**config.mk**
```make
export PLATFORM = asap7
export DESIGN_NAME = icache_fetch
export DESIGN_NICKNAME = d
export VERILOG_FILES = /design/src/rtl/icache_fetch.sv
export SDC_FILE = /design/constraint.sdc
export NUM_CORES = 1
export LEC_CHECK = 0
export ABC_AREA = 1
export BUFFER_PORTS_ARGS = -buffer_cell BUFx2_ASAP7_75t_R
export CORE_MARGIN = 2
export CORE_UTILIZATION = 63
export CORNER = WC
export CTS_BUF_LIST = BUFx16f_ASAP7_75t_R
export CTS_CLUSTER_DIAMETER = 30
export DETAILED_ROUTE_END_ITERATION = 10
export GPL_TIMING_DRIVEN = 0
export PLACE_DENSITY = 0.82
export SYNTH_ARGS = -nofsm -noshare
export SYNTH_HDL_FRONTEND = slang
export SYNTH_SLANG_ARGS = --single-unit
```
**constraint.sdc**
```tcl
# times in ps, capacitances in fF
create_clock -name clk -period 720 [get_ports clk]
set_input_delay 108 -clock clk [delete_from_list [all_inputs] [get_ports clk]]
set_output_delay 108 -clock clk [all_outputs]
set_load 2 [all_outputs]
```
**src/rtl/icache_fetch.sv**
```systemverilog
// icache_fetch: direct-mapped read-only I-cache between PC and imem.
// Ports: clk, rst_n, pc_addr->inst/hit, flush, mem_req/addr/ack/data.
// Optional ICACHE_STATS_EN adds hit_count/miss_count outputs.
module icache_fetch #(
  parameter int NUM_LINES  = 16,
  parameter int LINE_WORDS = 4
) (
  input  logic        clk,
  input  logic        rst_n,
  input  logic [15:0] pc_addr,
  output logic [15:0] inst,
  output logic        hit,
  input  logic        flush,
  output logic        mem_req,
  output logic [15:0] mem_addr,
  input  logic        mem_ack,
  input  logic [15:0] mem_data
`ifdef ICACHE_STATS_EN
  ,
  output logic [15:0] hit_count,
  output logic [15:0] miss_count
`endif
);

  localparam int OFF = $clog2(LINE_WORDS);
  localparam int IDX = $clog2(NUM_LINES);
  localparam int TAG = 16 - IDX - OFF;
  localparam int LB  = 16 - OFF;

  typedef enum logic {LOOKUP, FILL} state_t;

  state_t state_q, state_d;

  logic [NUM_LINES-1:0] valid_q;
  logic [TAG-1:0]       tag_q  [NUM_LINES];
  logic [15:0]          data_q [NUM_LINES][LINE_WORDS];

  logic [IDX-1:0] lk_idx;
  logic [TAG-1:0] lk_tag;
  logic [OFF-1:0] lk_off;
  logic [LB-1:0]  fill_q;
  logic [IDX-1:0] f_idx;
  logic [OFF-1:0] beat_q;
  logic [OFF-1:0] beat_nx;
  logic           lk_hit;
  logic           miss;
  logic           take;
  logic           last;

  assign lk_idx  = pc_addr[OFF +: IDX];
  assign lk_tag  = pc_addr[15 -: TAG];
  assign lk_off  = pc_addr[OFF-1:0];
  assign f_idx   = fill_q[IDX-1:0];
  assign beat_nx = beat_q + 1'b1;
  assign last    = &beat_q;

  assign lk_hit = valid_q[lk_idx]
               && (tag_q[lk_idx] == lk_tag)
               && !flush;

  assign miss = (state_q == LOOKUP)
             && !flush && !lk_hit;

  // A flush aborts the fill, so the
  // beat that arrives with it is dropped.
  assign take = (state_q == FILL)
             && mem_ack && !flush;

  always_comb begin
    state_d = state_q;
    hit     = 1'b0;
    inst    = 16'h0000;
    unique case (state_q)
      LOOKUP: begin
        hit = lk_hit;
        if (lk_hit)
          inst = data_q[lk_idx][lk_off];
        if (miss)
          state_d = FILL;
      end
      FILL: begin
        if (flush)
          state_d = LOOKUP;
        else if (take && last)
          state_d = LOOKUP;
      end
      default: state_d = LOOKUP;
    endcase
  end

  always_ff @(posedge clk or negedge rst_n) begin
    if (!rst_n) begin
      state_q  <= LOOKUP;
      valid_q  <= '0;
      beat_q   <= '0;
      fill_q   <= '0;
      mem_req  <= 1'b0;
      mem_addr <= 16'h0000;
    end else begin
      state_q <= state_d;
      if (flush) begin
        valid_q  <= '0;
        beat_q   <= '0;
        mem_req  <= 1'b0;
        mem_addr <= 16'h0000;
      end else if (miss) begin
        // Old contents of the victim line are
        // dead from the first fill beat on.
        valid_q[lk_idx] <= 1'b0;
        fill_q   <= pc_addr[15:OFF];
        beat_q   <= '0;
        mem_req  <= 1'b1;
        mem_addr <= {pc_addr[15:OFF],
                     {OFF{1'b0}}};
      end else if (take) begin
        beat_q <= beat_nx;
        if (last) begin
          valid_q[f_idx] <= 1'b1;
          mem_req  <= 1'b0;
          mem_addr <= 16'h0000;
        end else begin
          mem_addr <= {fill_q, beat_nx};
        end
      end
    end
  end

  always_ff @(posedge clk) begin
    if (take) begin
      data_q[f_idx][beat_q] <= mem_data;
      if (last)
        tag_q[f_idx] <= fill_q[LB-1 -: TAG];
    end
  end

`ifdef ICACHE_STATS_EN
  always_ff @(posedge clk or negedge rst_n) begin
    if (!rst_n) begin
      hit_count  <= 16'h0000;
      miss_count <= 16'h0000;
    end else if (flush) begin
      hit_count  <= 16'h0000;
      miss_count <= 16'h0000;
    end else begin
      if (hit && (hit_count != 16'hFFFF))
        hit_count <= hit_count + 16'd1;
      if (miss && (miss_count != 16'hFFFF))
        miss_count <= miss_count + 16'd1;
    end
  end
`endif

endmodule

```
### Yosys cells after proc, flatten, opt, wreduce, memory -nomap -nowiden

Memory sizes are Yosys's and may differ from the RTL's.
Cells that the tools add are included.

* $add $sub $neg: 1
* magnitude comparators: 7
* equal/unequal tests: 1
* bitwise operators: 7
* reduce and logical (&&, ||, !) cells: 17
* multiplexer cells: 38

Operators with widths (count)
* $mux W16: 13
* $mux W64: 1
* $bmux W16 S2: 1
* $demux W16 S2: 1
* $and A16 B16 Y16: 1
* $not A16 Y16: 1
* $or A16 B16 Y16: 1
* $mux W1: 15
* $eq A10 B10 Y1: 1
* $logic_and A1 B1 Y1: 10
* $lt A4 B5 Y1 const B: 2
* $demux W1 S4: 2
* $ge A4 B1 Y1 const B: 2
* $ge A3 B3 Y1 const B: 2
* $mux W2: 3
* $not A2 Y3: 2
* $reduce_and A2 Y1: 3
* $reduce_bool A3 Y1: 2
* $bmux W1 S4: 1
* $lt A3 B1 Y1 const B: 1
* $add A2 B1 Y2 const B: 1
* $logic_not A1 Y1: 2
* $not A1 Y1: 2
* $pmux W1 S2: 1

* flip-flop bits (word level): 50
* memories: 2
* input bits: 36
* RAM bits: 1184
* logic and storage cells: 79
* output and inout port bits: 34

Memory list
* data_q: depth 16, width 64, read ports 1, clocked after memory_dff 0, wr ports 1, line 36 `logic [15:0] data_q [NUM_LINES][LINE_WORDS];`
* tag_q: depth 16, width 10, read ports 1, clocked after memory_dff 0, wr ports 1, line 35 `logic [TAG-1:0] tag_q [NUM_LINES];`

### Logic depth before layout (Yosys ltp)

Gate-level depths: netlist of the first run.

* depth in word-level cells: 9
* depth in mapped cells: 18
* mapped depth without buffers: 15

### Worst setup path after synthesis of the first run

No wires, ideal clock.

* path kind: input to output
* start: input port pc_addr[3]
* end: output port inst[10]
* data required time: 612.0 ps
* path buffers: 3
* setup slack: 12.1 ps
* stages on the path: 15
* arrival: 599.9 ps
* cell sequence: BUFx3 -> INVx2 -> NOR2x1 -> BUFx2 -> AOI22x1 -> AOI21x1 -> NOR2x1 -> AOI21x1 -> AND2x2 -> AND4x1 -> NAND3x1 -> NOR2x2 -> INVx2 -> BUFx3 -> NOR2x1

* longest elaborated chain between the ends: 6
* elaborated cells between the ends (all ways): 12
* those cells by class: eq/ne: 1; mux: 7; reduce/logical: 2; memory: 2

RTL lines
* start, declared: line 10 `input logic [15:0] pc_addr,`
* $mem_v2 Z16 W64 (tied with other cells)
* $bmux W16 S2 (tied with other cells): line 77 `inst = data_q[lk_idx][lk_off];`
* $mux W16 (not written as such) or $logic_and A1 B1 Y1 (tied branches): line 77, 58
* $mux W16 (not written as such) or $logic_and A1 B1 Y1 (tied branches): line 77, 59
* $mux W16 (*): line 76 `if (lk_hit)`
* $mux W16 (*): line 73 `unique case (state_q)`
* end, declared: line 11 `output logic [15:0] inst,`

Every way passes the cells marked *; elsewhere a longest branch is shown, timed or not. The select of a mux whose other input is x is not followed.

### Worst setup path after layout of the first run

* start: input port pc_addr[3]
* end: output port inst[13]

The elaborated chain is that of the path after synthesis.

==> summary.md, run 1 <==
| Metric | Value |
|---|---|
| Routed wire length on M3 | 13.9 mm |
| Failing checks | negative setup slack |
| Buffer type at the clock tree root | BUFx16f_ASAP7_75t_R |
| Total of max-cap violations | 0 |
| Share of the synthesized area in compound gates (AO/OA/AOI/OAI) | 0.282 |
| Synth Instances | between 6000 and 7000 |
| Pre-CTS setup slack | -212 ps |
| Detailed-placement wirelength estimate | 22.0 mm |
| Post-synth top cells | NOR2x1_ASAP7_75t_R, INVx1_ASAP7_75t_R, AO21x1_ASAP7_75t_R |
| Hold/Removal Path Class | in -> async |
| Adder and majority cell fraction of the synthesized area | 0 |
| Main combinational cell family by area after synthesis | compound AO/OA/AOI/OAI gates |
| Fillcell total | 6884 |
| Layout overhead on the synthesized area | 6.37% |
| Fraction of registers with async set or reset after synthesis | 0.0390 |
| Fraction of post-synthesis cell area in the top cell type by area | 0.404 |
| Total global routing overflow | 0 |
| Max Buffers Root-to-Sink | 3 |
| DR DRC count | 0 |
| Footprint of the flip-flops and latches | 363 um^2 |
| Iter 0 DRT Violations | 1875 |
| Minimum clock period after layout | 804 ps |
| Setup repair after global routing missed its margin | true |
| Clock slew at reported path FFs | around 24 ps |
| Cell type with the largest total area after synthesis | DFFHQNx1_ASAP7_75t_R |
| Source-to-sink clock delay at the later pin of the worst-skew pair | approximately 130 ps |
| Post-layout worst setup margin | -83.6 ps |
| TritonCTS clock tree | done |
| CTS H-tree lvls | 3 |
| Standby leakage power | 11.7 uW |
| First-pass GRT wire length | 40.5 mm |
| Die height | 40.8 um |
| Final critical-path share of the clock period | 1.12 |
| Count of cell types in the netlist | 38 |
| Final Hold Slack | 34.4 ps |
| Initial Util | 0.637 |
| Worst slew slack as a fraction of its limit | 0.0822 |
| Detailed Route WL | 30.7 mm |
| Clock buffers created by TritonCTS | 68 |
| Maximum VDD drop | 3.00 mV |
| Global placement routability congestion | a little under 0.8 |
| Arr. time, crit path | 696 ps |
| Routed length per placed instance | 4.03 um |
| Routed vias | 68500 |
| Total count of max-transition violations in the final report | 0 |
| Simple-Gate Fraction of Synth Area | 0.180 |
| Number of search-and-repair iterations in the first detailed-routing pass | 5 |
| Outcome | finished with violations |
| Number of global-route vias before repair | ~56000 |
| Count of input and output buffers | 63 |
| Final count of hold timing violations | 0 |
| Worst-margin pin slew | a little under 300 ps |
| Share of cells above drive strength 1 | 0.147 |
| Overall Global Routing Usage | 0.211 |
| Final core occ | 0.678 |
| Number of top-level pins | 70 |
| Synth area leaders | DFFHQNx1_ASAP7_75t_R, NOR2x1_ASAP7_75t_R, AO21x1_ASAP7_75t_R, INVx1_ASAP7_75t_R, AO22x1_ASAP7_75t_R |
| Die extent in x | roughly 40 um |
| Rows | 135 |
| Overall power consumption | 3540 uW |
| Routed M2 length | 8.00 mm |
| Ant diodes | 0 |
| Worst setup EP type | output port |
| Total core area | 1340 um^2 |
| Post-synthesis area per instance | 0.122 um^2 |
| Critical-path maximum fanout | 10 |
| Critical path class | in -> out |
| Pwr/cell area | 3900 nW/um^2 |
| Setup violations, final | 17 |
| Clock Sink Count | 1232 |
| Number of nets at the end of the flow | 7265 |
| Antenna-violating nets left | 0 |
| F_max | ~1200 MHz |
| CP Launch Type | primary input |
| Main synth FF type | DFFHQNx1_ASAP7_75t_R |
| Count of synthesis-stage warnings from yosys | 1 |
| Area of the die | roughly 1700 um^2 |
| Sequential-to-total area share from yosys stat | 0.425 |
| Maximum number of pins on one net before global-route repair | 26 |
| Number of synthesized register bits | 1232 |
| Xor and xnor area share after synthesis | 0.000751 |
| Length of routed M4 wiring | approximately 6.2 mm |
| Synth Cell Area | 854 um^2 |
| Detailed-route vias per instance | 8.99 |
| Req. time, crit path | 612 ps |
| Leading cell type by number of instances after synthesis | NOR2x1_ASAP7_75t_R |
| Setup skew after layout | between 10 and 15 ps |
| Multi-input gate area | between 300 and 400 um^2 |
cells by family after synthesis:
kind of cell	count (synthesis)
buffers and inverters	1763
and+or+nand+nor	1708
xor gates and xnor gates	4
other	1
DFF	1232
AOI/OAI and AO/OA	2279
routing by layer:
layer | track usage | part of all wire | vias up
M3 | 0.409 | 0.45 | 7889
M4 | 0.117 | 0.20 | 1334
M1 | - | - | 22800
M6 | 0.000731 | 0.0060 | 6
M7 | 0.000664 | 0.00046 | -
M2 | 0.414 | 0.26 | 36300
M5 | 0.102 | 0.081 | 186
through the flow:
stage | area (um^2) | cells | TNS (ps)
after floorplan | 857 | 7034 | 0
after global placement | 871 | 7435 | -4248
after detailed placement | 871 | 7437 | -4417
after CTS | 907 | 7598 | -909
after global routing | 909 | 7621 | -1238
final | 909 | 7621 | -1198
worst max-delay path: stages:
cell                 delay, ps
BUFx3_ASAP7_75t_R           39
INVx3_ASAP7_75t_R           31
NOR2x2_ASAP7_75t_R          29
BUFx4f_ASAP7_75t_R          43
BUFx4f_ASAP7_75t_R          49
BUFx6f_ASAP7_75t_R          52
BUFx4f_ASAP7_75t_R          57
AO221x1_ASAP7_75t_R         67
AOI22x1_ASAP7_75t_R         52
NAND3x1_ASAP7_75t_R         36
AOI22x1_ASAP7_75t_R         45
NOR2x1_ASAP7_75t_R          28
BUFx3_ASAP7_75t_R           34
cell type report:
| class | count | area share |
|---|---|---|
| clock buffers | 73 | 0.0258 |
| plain buffers | 550 | 0.0509 |
| clock inverters | 51 | 0.00470 |
| inverters | 1213 | 0.0588 |
| well taps | 338 | 0.0108 |
| repair buffers | 125 | 0.0110 |
| flip-flops and latches | 1232 | 0.400 |
| tie cells | 48 | 0.00231 |
| multi-input cells | 3991 | 0.436 |
timing repair:
action,in CTS,in global routing
cloned,1,0
hold buffers,2,0
setup endpoints to repair,17,17
pin swaps,22,16
gates resized for setup,188,12
setup buffers,34,23
endpoints found under the hold margin,8,0
registers in the layout, summed over array words and instances, names as in the netlist:
register and count:
mem_req 1, beat_q 1, valid_q 16, data_q 1024
fill_q 14, state_q 1, mem_addr 15, tag_q 160
final timing paths:
path                           startpoint             end  slack (ps)  depth (start not counted)
setup / recovery               pc_addr[3]        inst[13]         -84                         13
hold / removal                      rst_n     mem_addr[1]          34                          3
setup reg to reg                  state_q  data_q[10][41]          53                          9
hold reg to reg            data_q[13][38]  data_q[13][38]          96                          2
max in group asynchronous           rst_n     mem_addr[6]         640                          3
min in group clk              pc_addr[14]      fill_q[12]          50                          4
cells in the final DEF, fill, tap and decap left out, drive strengths merged:
cell,count
OA21,208
OAI21,152
AOI22,32
DFFHQN,1184
DFFASRHQN,48
AO21,1199
XOR2,4
CKINVDC,3
NOR2,1309
NAND3,45
OR3,12
TIEHI,48
AOI21,146
AO221,142
NOR3,5
AND4,2
AOI211,5
AOI221,22
AND3,15
OAI22,6
NAND2,299
INV,1261
BUF,748
AND2,21
OA211,3
AO32,1
AO22,363
where the power goes:
part           switching [uW]  internal (uW)
Combinational             355            184
Clock                     595            566
Sequential               35.8           1800
Total                     986           2550
Power figures use the tool's default switching activity.
==> inputs of run 2 (changes only) <==
==> constraint.sdc (replaced) <==
# times in ps, capacitances in fF
create_clock -name clk -period 756 [get_ports clk]
set_input_delay 113.4 -clock clk [delete_from_list [all_inputs] [get_ports clk]]
set_output_delay 113.4 -clock clk [all_outputs]
set_load 2 [all_outputs]
==> summary.md, run 2 (synthesized netlist as in run 1, its figures left out) <==
| Metric | Value |
|---|---|
| TritonCTS clock tree | done |
| Total of max-cap violations | 0 (unchanged) |
| Source-to-sink clock delay at the later pin of the worst-skew pair | 131 ps (about the same) |
| Setup violations, final | 16 (-1) |
| Max Buffers Root-to-Sink | 3 (unchanged) |
| Count of input and output buffers | 63 (unchanged) |
| Largest registers ranked by flip-flop count | data_q: 1024 flops, tag_q: 160 flops, valid_q: 16 flops |
| Critical R2R Launch | state_q |
| Die extent in x | 40.8 um (unchanged) |
| Register-to-register setup slack | 87 ps (+33 ps) |
| Clock buffers created by TritonCTS | 68 (unchanged) |
| Final non-filler cell area | 910 um^2 (about the same) |
| Routed vias | 68200 (-0.38%) |
| Total count of max-transition violations in the final report | 0 (unchanged) |
| Worst stage delay on the critical path | 93 ps (+27 ps) |
| Start point of the critical path | pc_addr[4] |
| Clock slew at reported path FFs | 22 ps (-3 ps) |
| RR Endpoint | data_q[10][41] |
| DR DRC count | 0 (unchanged) |
| Number of global-route vias before repair | 56400 (+0.050%) |
| Iter 0 DRT Violations | 1938 (+3.4%) |
| Post-layout worst setup margin | -62.2 ps (+21.4 ps) |
| Number of top-level pins | 70 (unchanged) |
| CTS H-tree lvls | 3 (unchanged) |
| Detailed-placement wirelength estimate | 22.0 mm (unchanged) |
| Antenna-violating nets left | 0 (unchanged) |
| Rows | 135 (unchanged) |
| Number of flip-flops under the largest register name | 1024 (unchanged) |
| Global placement routability congestion | 0.792 (unchanged) |
| Pwr/cell area | 3710 nW/um^2 (-4.9%) |
| F_max | 1220 MHz |
| Clock Sink Count | 1232 (unchanged) |
| Overall power consumption | 3370 uW (-4.8%) |
| Maximum number of pins on one net before global-route repair | 26 (unchanged) |
| Layout overhead on the synthesized area | 6.47% (about the same) |
| Destination of the critical timing path | inst[13] |
| Worst R2R Path Depth | 9 (unchanged) |
| Worst setup EP type | output port |
| Arr. time, crit path | 705 ps (+9 ps) |
| Detailed-route vias per instance | 8.96 (-0.38%) |
| Ant diodes | 0 (unchanged) |
| Routed length per placed instance | 4.02 um (-0.14%) |
| Overall Global Routing Usage | 0.211 (about the same) |
| Largest Register | data_q |
| Most frequent cells in the layout | NOR2x1_ASAP7_75t_R, INVx1_ASAP7_75t_R, AO21x1_ASAP7_75t_R |
| Critical path class | in -> out |
| CP Launch Type | primary input |
| Standby leakage power | 11.7 uW (+0.23%) |
| Maximum VDD drop | 2.84 mV (-5.4%) |
| CP Cell Sequence | BUFx6f > INVx5 > NOR2x2 > BUFx2 > BUFx2 > BUFx2 > AOI22x1 > NAND3x1 > AOI22x1 > NOR2x1 > BUFx3 |
| Worst-margin pin slew | 290 ps (-3.97 ps) |
| Worst slew slack as a fraction of its limit | 0.0946 (+0.0124) |
| Pre-CTS setup slack | -187 ps (+25.2 ps) |
| Minimum clock period after layout | 818 ps |
| Failing checks | negative setup slack |
| Area of the die | 1670 um^2 (unchanged) |
| Final critical-path share of the clock period | 1.08 |
| Outcome | finished with violations |
| Total cell area at the placement stage | 871 um^2 (unchanged) |
| Req. time, crit path | 643 ps (+31 ps) |
| Total core area | 1340 um^2 (unchanged) |
| Final count of hold timing violations | 0 (unchanged) |
| Share of cells above drive strength 1 | 0.147 (+0.000687) |
| Critical-path maximum fanout | 10 (unchanged) |
| Most common cell type on the critical path | BUFx2_ASAP7_75t_R |
| Setup repair after global routing missed its margin | true |
| Initial Util | 0.637 (unchanged) |
| Slowest-stage cell, CP | BUFx2_ASAP7_75t_R |
| Buffer type at the clock tree root | BUFx16f_ASAP7_75t_R |
| Total global routing overflow | 0 (unchanged) |
| Die height | 40.8 um (unchanged) |
| Setup skew after layout | 14.4 ps (+0.299 ps) |
| Hold/Removal Path Class | in -> async |
| Number of search-and-repair iterations in the first detailed-routing pass | 6 (+1) |
| Most frequent standard cell in the layout excluding fill and tap cells | NOR2x1_ASAP7_75t_R |
| Number of nets at the end of the flow | 7265 (unchanged) |
| First-pass GRT wire length | 40.5 mm (about the same) |
| Detailed Route WL | 30.7 mm (-0.14%) |
==> run 2: changes by cell type in the layout (fill, tap and decap cells not counted), moves of 2 or more <==
cell	change
BUFx4f_ASAP7_75t_R	-3
NOR2x2_ASAP7_75t_R	+2
BUFx6f_ASAP7_75t_R	+7
NOR2x1_ASAP7_75t_R	-2
BUFx2_ASAP7_75t_R	-5
==> run 2: how the worst min path moves through the flow <==
stage / from / endpoint / slack (ps) / cells past startpoint
5_1_grt: rst_n / mem_addr[10] / 7 / 2
2_1_floorplan: rst_n / beat_q[0] / 85 / 0
4_1_cts: rst_n / mem_addr[12] / 2 / 2
6_report: rst_n / mem_addr[10] / 12 / 2
3_3_place_gp: data_q[6][16] / data_q[6][16] / 95 / 2
3_5_place_dp: data_q[13][50] / data_q[13][50] / 96 / 2
==> run 2: through the flow <==
stage	hold WS [ps]	std cells	util	setup TNS, ps
6_report	11.7	7621	0.679	-670
3_3_place_gp	95.3	7435	0.650	-2744
3_5_place_dp	95.5	7437	0.650	-2840
2_1_floorplan	85.2	7034	-	0
5_1_grt	6.83	7621	0.679	-653
4_1_cts	1.66	7601	0.677	-401
==> run 2: what timing repair did <==
item | in CTS | in global routing
cloned | 1 | 0
gates resized for setup | 197 | 25
hold buffers | 1 | 0
endpoints found under the hold margin | 8 | 0
setup buffers | 38 | 20
endpoints found under the setup margin | 17 | 17
pin swaps | 25 | 15
==> run 2: metal layers <==
metal  global-route usage  up-vias  routed length, um
M1                      -    22800                  -
M2                  0.414    36200               8060
M3                  0.408     7731              13800
M4                  0.117     1313               6070
M5                  0.103      192               2510
M6               0.000731        8                212
M7                0.00126        -                 22
==> run 2: report_power, final <==
group          internal [uW]  leakage (uW)  switching, uW
combinational            176          7.91            337
sequential              1710          3.20           34.0
clock                    540         0.569            565
==> run 2: worst max-delay path, delay by kind of cell <==
kind                   cells  cell delay [ps]
AND/OR/NAND/NOR            3              106
buffers and inverters      6              348
AO/OA/AOI/OAI              2              106
==> run 2: layout make-up <==
class | instances | area [um^2]
buffer | 550 | 46.6
clock buffer | 73 | 23.4
clock inverter | 51 | 4.27
fill | 6875 | 431
inverter | 1213 | 53.5
multi-input combinational | 3991 | 396
sequential | 1232 | 363
tap | 338 | 9.86
tie | 48 | 2.10
timing repair buffer | 125 | 10.2
==> inputs of run 3 (changes only) <==
--- a/config.mk
+++ b/config.mk
@@ -8,13 +8,13 @@
 export ABC_AREA = 1
 export BUFFER_PORTS_ARGS = -buffer_cell BUFx2_ASAP7_75t_R
 export CORE_MARGIN = 2
-export CORE_UTILIZATION = 63
+export CORE_UTILIZATION = 50
 export CORNER = WC
 export CTS_BUF_LIST = BUFx16f_ASAP7_75t_R
 export CTS_CLUSTER_DIAMETER = 30
 export DETAILED_ROUTE_END_ITERATION = 10
 export GPL_TIMING_DRIVEN = 0
-export PLACE_DENSITY = 0.82
+export PLACE_DENSITY = 0.68
 export SYNTH_ARGS = -nofsm -noshare
 export SYNTH_HDL_FRONTEND = slang
 export SYNTH_SLANG_ARGS = --single-unit
==> summary.md, run 3 (synthesized netlist as in run 1, its figures left out) <==
| Metric | Value |
|---|---|
| Antenna-violating nets left | 0 (unchanged) |
| Layout overhead on the synthesized area | 6.93% |
| Total core area | 1690 um^2 (+26%) |
| Global placement routability congestion | 0.726 (-8.3%) |
| Largest registers ranked by flip-flop count | data_q: 1024 flops, tag_q: 160 flops, valid_q: 16 flops |
| Slowest-stage cell, CP | BUFx3_ASAP7_75t_R |
| Share of total power in the clock network | 0.338 (+0.010) |
| Top routing layer in use | M7 |
| Outcome | finished with violations |
| Internal power consumption | 2470 uW (+1.9%) |
| Buffer type at the clock tree root | BUFx16f_ASAP7_75t_R |
| Die height | 45.3 um (+11%) |
| Multi-input gate area | 396 um^2 (about the same) |
| Length of routed M4 wiring | 5.67 mm (-6.7%) |
| Detailed-route vias per instance | 8.83 (-1.4%) |
| Pre-CTS setup slack | -236 ps (-49.4 ps) |
| Ant diodes | 0 (unchanged) |
| Hold/Removal Path Class | in -> async |
| Worst stage delay on the critical path | 60 ps (-33 ps) |
| Worst-margin pin slew | 317 ps (+27.7 ps) |
| CP Launch Type | primary input |
| Share of cells above drive strength 1 | 0.147 (-0.000917) |
| Req. time, crit path | 643 ps (about the same) |
| Failing checks | negative setup slack |
| Setup violations, final | 16 (unchanged) |
| Standby leakage power | 11.8 uW (+0.78%) |
| Clock slew at reported path FFs | 22 ps (about the same) |
| Final non-filler cell area | 914 um^2 (+0.43%) |
| Fillcell total | 9073 (+32%) |
| Most frequent standard cell in the layout excluding fill and tap cells | NOR2x1_ASAP7_75t_R |
| Routed vias | 67600 (-1.0%) |
| Setup repair after global routing missed its margin | true |
| First-pass GRT wire length | 42.2 mm (+4.3%) |
| Area of the die | 2060 um^2 (+23%) |
| Worst slew slack as a fraction of its limit | 0.00811 (-0.0865) |
| Routed wire length on M3 | 14.9 mm (+8.2%) |
| TritonCTS clock tree | done |
| Post-layout worst setup margin | -54.0 ps (+8.22 ps) |
| Maximum number of pins on one net before global-route repair | 29 (+12%) |
| Total cell area at the placement stage | 873 um^2 (+0.16%) |
| Arr. time, crit path | 697 ps (-8 ps) |
| Total count of max-transition violations in the final report | 0 (unchanged) |
| CP Cell Sequence | BUFx3 > INVx3 > NOR2x2 > BUFx6f > BUFx4f > BUFx3 > AO22x1 > OA21x2 > AO21x1 > OAI21x1 > AOI21x1 > NOR2x1 > NOR2x2 > BUFx6f |
| Net switching share of the total power | 0.274 (-0.00304) |
| Number of nets at the end of the flow | 7256 (-0.12%) |
| Sw Pwr | 940 uW (+0.37%) |
| Largest Register | data_q |
| Minimum clock period after layout | 810 ps (-8.22 ps) |
| CTS H-tree lvls | 3 (unchanged) |
| Pwr/cell area | 3750 nW/um^2 (+1.0%) |
| Max Buffers Root-to-Sink | 3 (unchanged) |
| Rows | 152 (+13%) |
| Source-to-sink clock delay at the later pin of the worst-skew pair | 131 ps (about the same) |
| Number of flip-flops under the largest register name | 1024 (unchanged) |
| F_max | 1230 MHz (+1.0%) |
| Final count of hold timing violations | 0 (unchanged) |
| Detailed Route WL | 32.6 mm (+6.4%) |
| Number of global-route vias before repair | 54400 (-3.6%) |
| Routed M2 length | 9.78 mm (+21%) |
| Maximum VDD drop | 2.26 mV (-20%) |
| Final critical-path share of the clock period | 1.07 (-0.0109) |
| Critical-path maximum fanout | 10 (unchanged) |
| Footprint of the flip-flops and latches | 363 um^2 (unchanged) |
| Kind of cell with the highest combined delay on the critical path | buffers and inverters |
| Critical path class | in -> out |
| Total global routing overflow | 0 (unchanged) |
| Detailed-placement wirelength estimate | 23.6 mm (+7.4%) |
| Setup skew after layout | 16.7 ps (+2.26 ps) |
| Worst setup EP type | output port |
| Crit path buf inv count | 6 (unchanged) |
| Die extent in x | 45.3 um (+11%) |
| Most frequent cells in the layout | NOR2x1_ASAP7_75t_R, INVx1_ASAP7_75t_R, AO21x1_ASAP7_75t_R |
| Clock buffers created by TritonCTS | 71 (+4.4%) |
| Initial Util | 0.505 (-0.133) |
| Number of top-level pins | 70 (unchanged) |
| Total of max-cap violations | 0 (unchanged) |
| Number of search-and-repair iterations in the first detailed-routing pass | 6 (unchanged) |
| Count of input and output buffers | 63 (unchanged) |
| Overall Global Routing Usage | 0.182 (-0.0295) |
| Share of total power in sequential cells | 0.510 (-0.008) |
| Iter 0 DRT Violations | 1736 (-10%) |
| Clock Sink Count | 1232 (unchanged) |
| Routed length per placed instance | 4.26 um (+5.9%) |
| DR DRC count | 0 (unchanged) |
| Combinational cell fraction of total power | 0.152 (-0.002) |
[run 3: cell count changes in the layout (fill, tap and decap cells not counted), sizes merged]
cell,delta
BUF,-5
INV,-3
CKINVDC,-1
[run 3: layout make-up]
| type | count | area share |
|---|---|---|
| buffer | 550 | 0.0525 |
| clock buffer | 80 | 0.0281 |
| clock inverter | 47 | 0.00386 |
| inverter | 1213 | 0.0585 |
| multi-input combinational | 3991 | 0.434 |
| sequential | 1232 | 0.398 |
| tap | 381 | 0.0122 |
| tie | 48 | 0.00230 |
| timing repair buffer | 113 | 0.0108 |
[run 3: path summary, 6_finish.rpt]
path | startpoint | endpoint | slack (ps) | depth (start not counted)
hold / removal | rst_n | fill_q[12] | 17 | 2
max in group asynchronous | rst_n | valid_q[12] | 618 | 3
hold reg to reg | data_q[1][33] | data_q[1][33] | 96 | 2
setup / recovery | pc_addr[3] | inst[3] | -54 | 14
setup reg to reg | state_q | data_q[2][30] | 102 | 9
min in group clk | flush | state_q | 58 | 3
[run 3: power by group through the flow]
stage	Clock, uW	Sequential [uW]	Combinational, uW
global placement	0	1800	484
detailed placement	0	1800	488
global route	1180	1750	527
finish	1160	1750	521
CTS	1140	1750	502
floorplan	0	1790	361
[run 3: repair_timing]
item,CTS,global route
hold endpoints to repair,20,0
gates cloned,2,0
endpoints found under the setup margin,17,17
hold buffers,1,0
resized for setup,241,33
setup buffers,35,5
pin swaps,20,11
[run 3: stage by stage]
step | utilization | cells | total power, uW | hold WS, ps | setup TNS (ps)
floorplan | - | 7034 | 2160 | 85.2 | 0
CTS | 0.538 | 7646 | 3390 | 10.6 | -405
detailed placement | 0.516 | 7481 | 2290 | 95.5 | -3298
global route | 0.540 | 7655 | 3460 | 16.8 | -697
global placement | 0.515 | 7478 | 2280 | 95.4 | -3154
finish | 0.540 | 7655 | 3420 | 17.5 | -692
[run 3: routing by layer]
layer,track usage,vias up
M7,0.000376,-
M6,0.000683,2
M5,0.0765,60
M4,0.0953,901
M3,0.353,6694
M2,0.369,37100
M1,-,22800
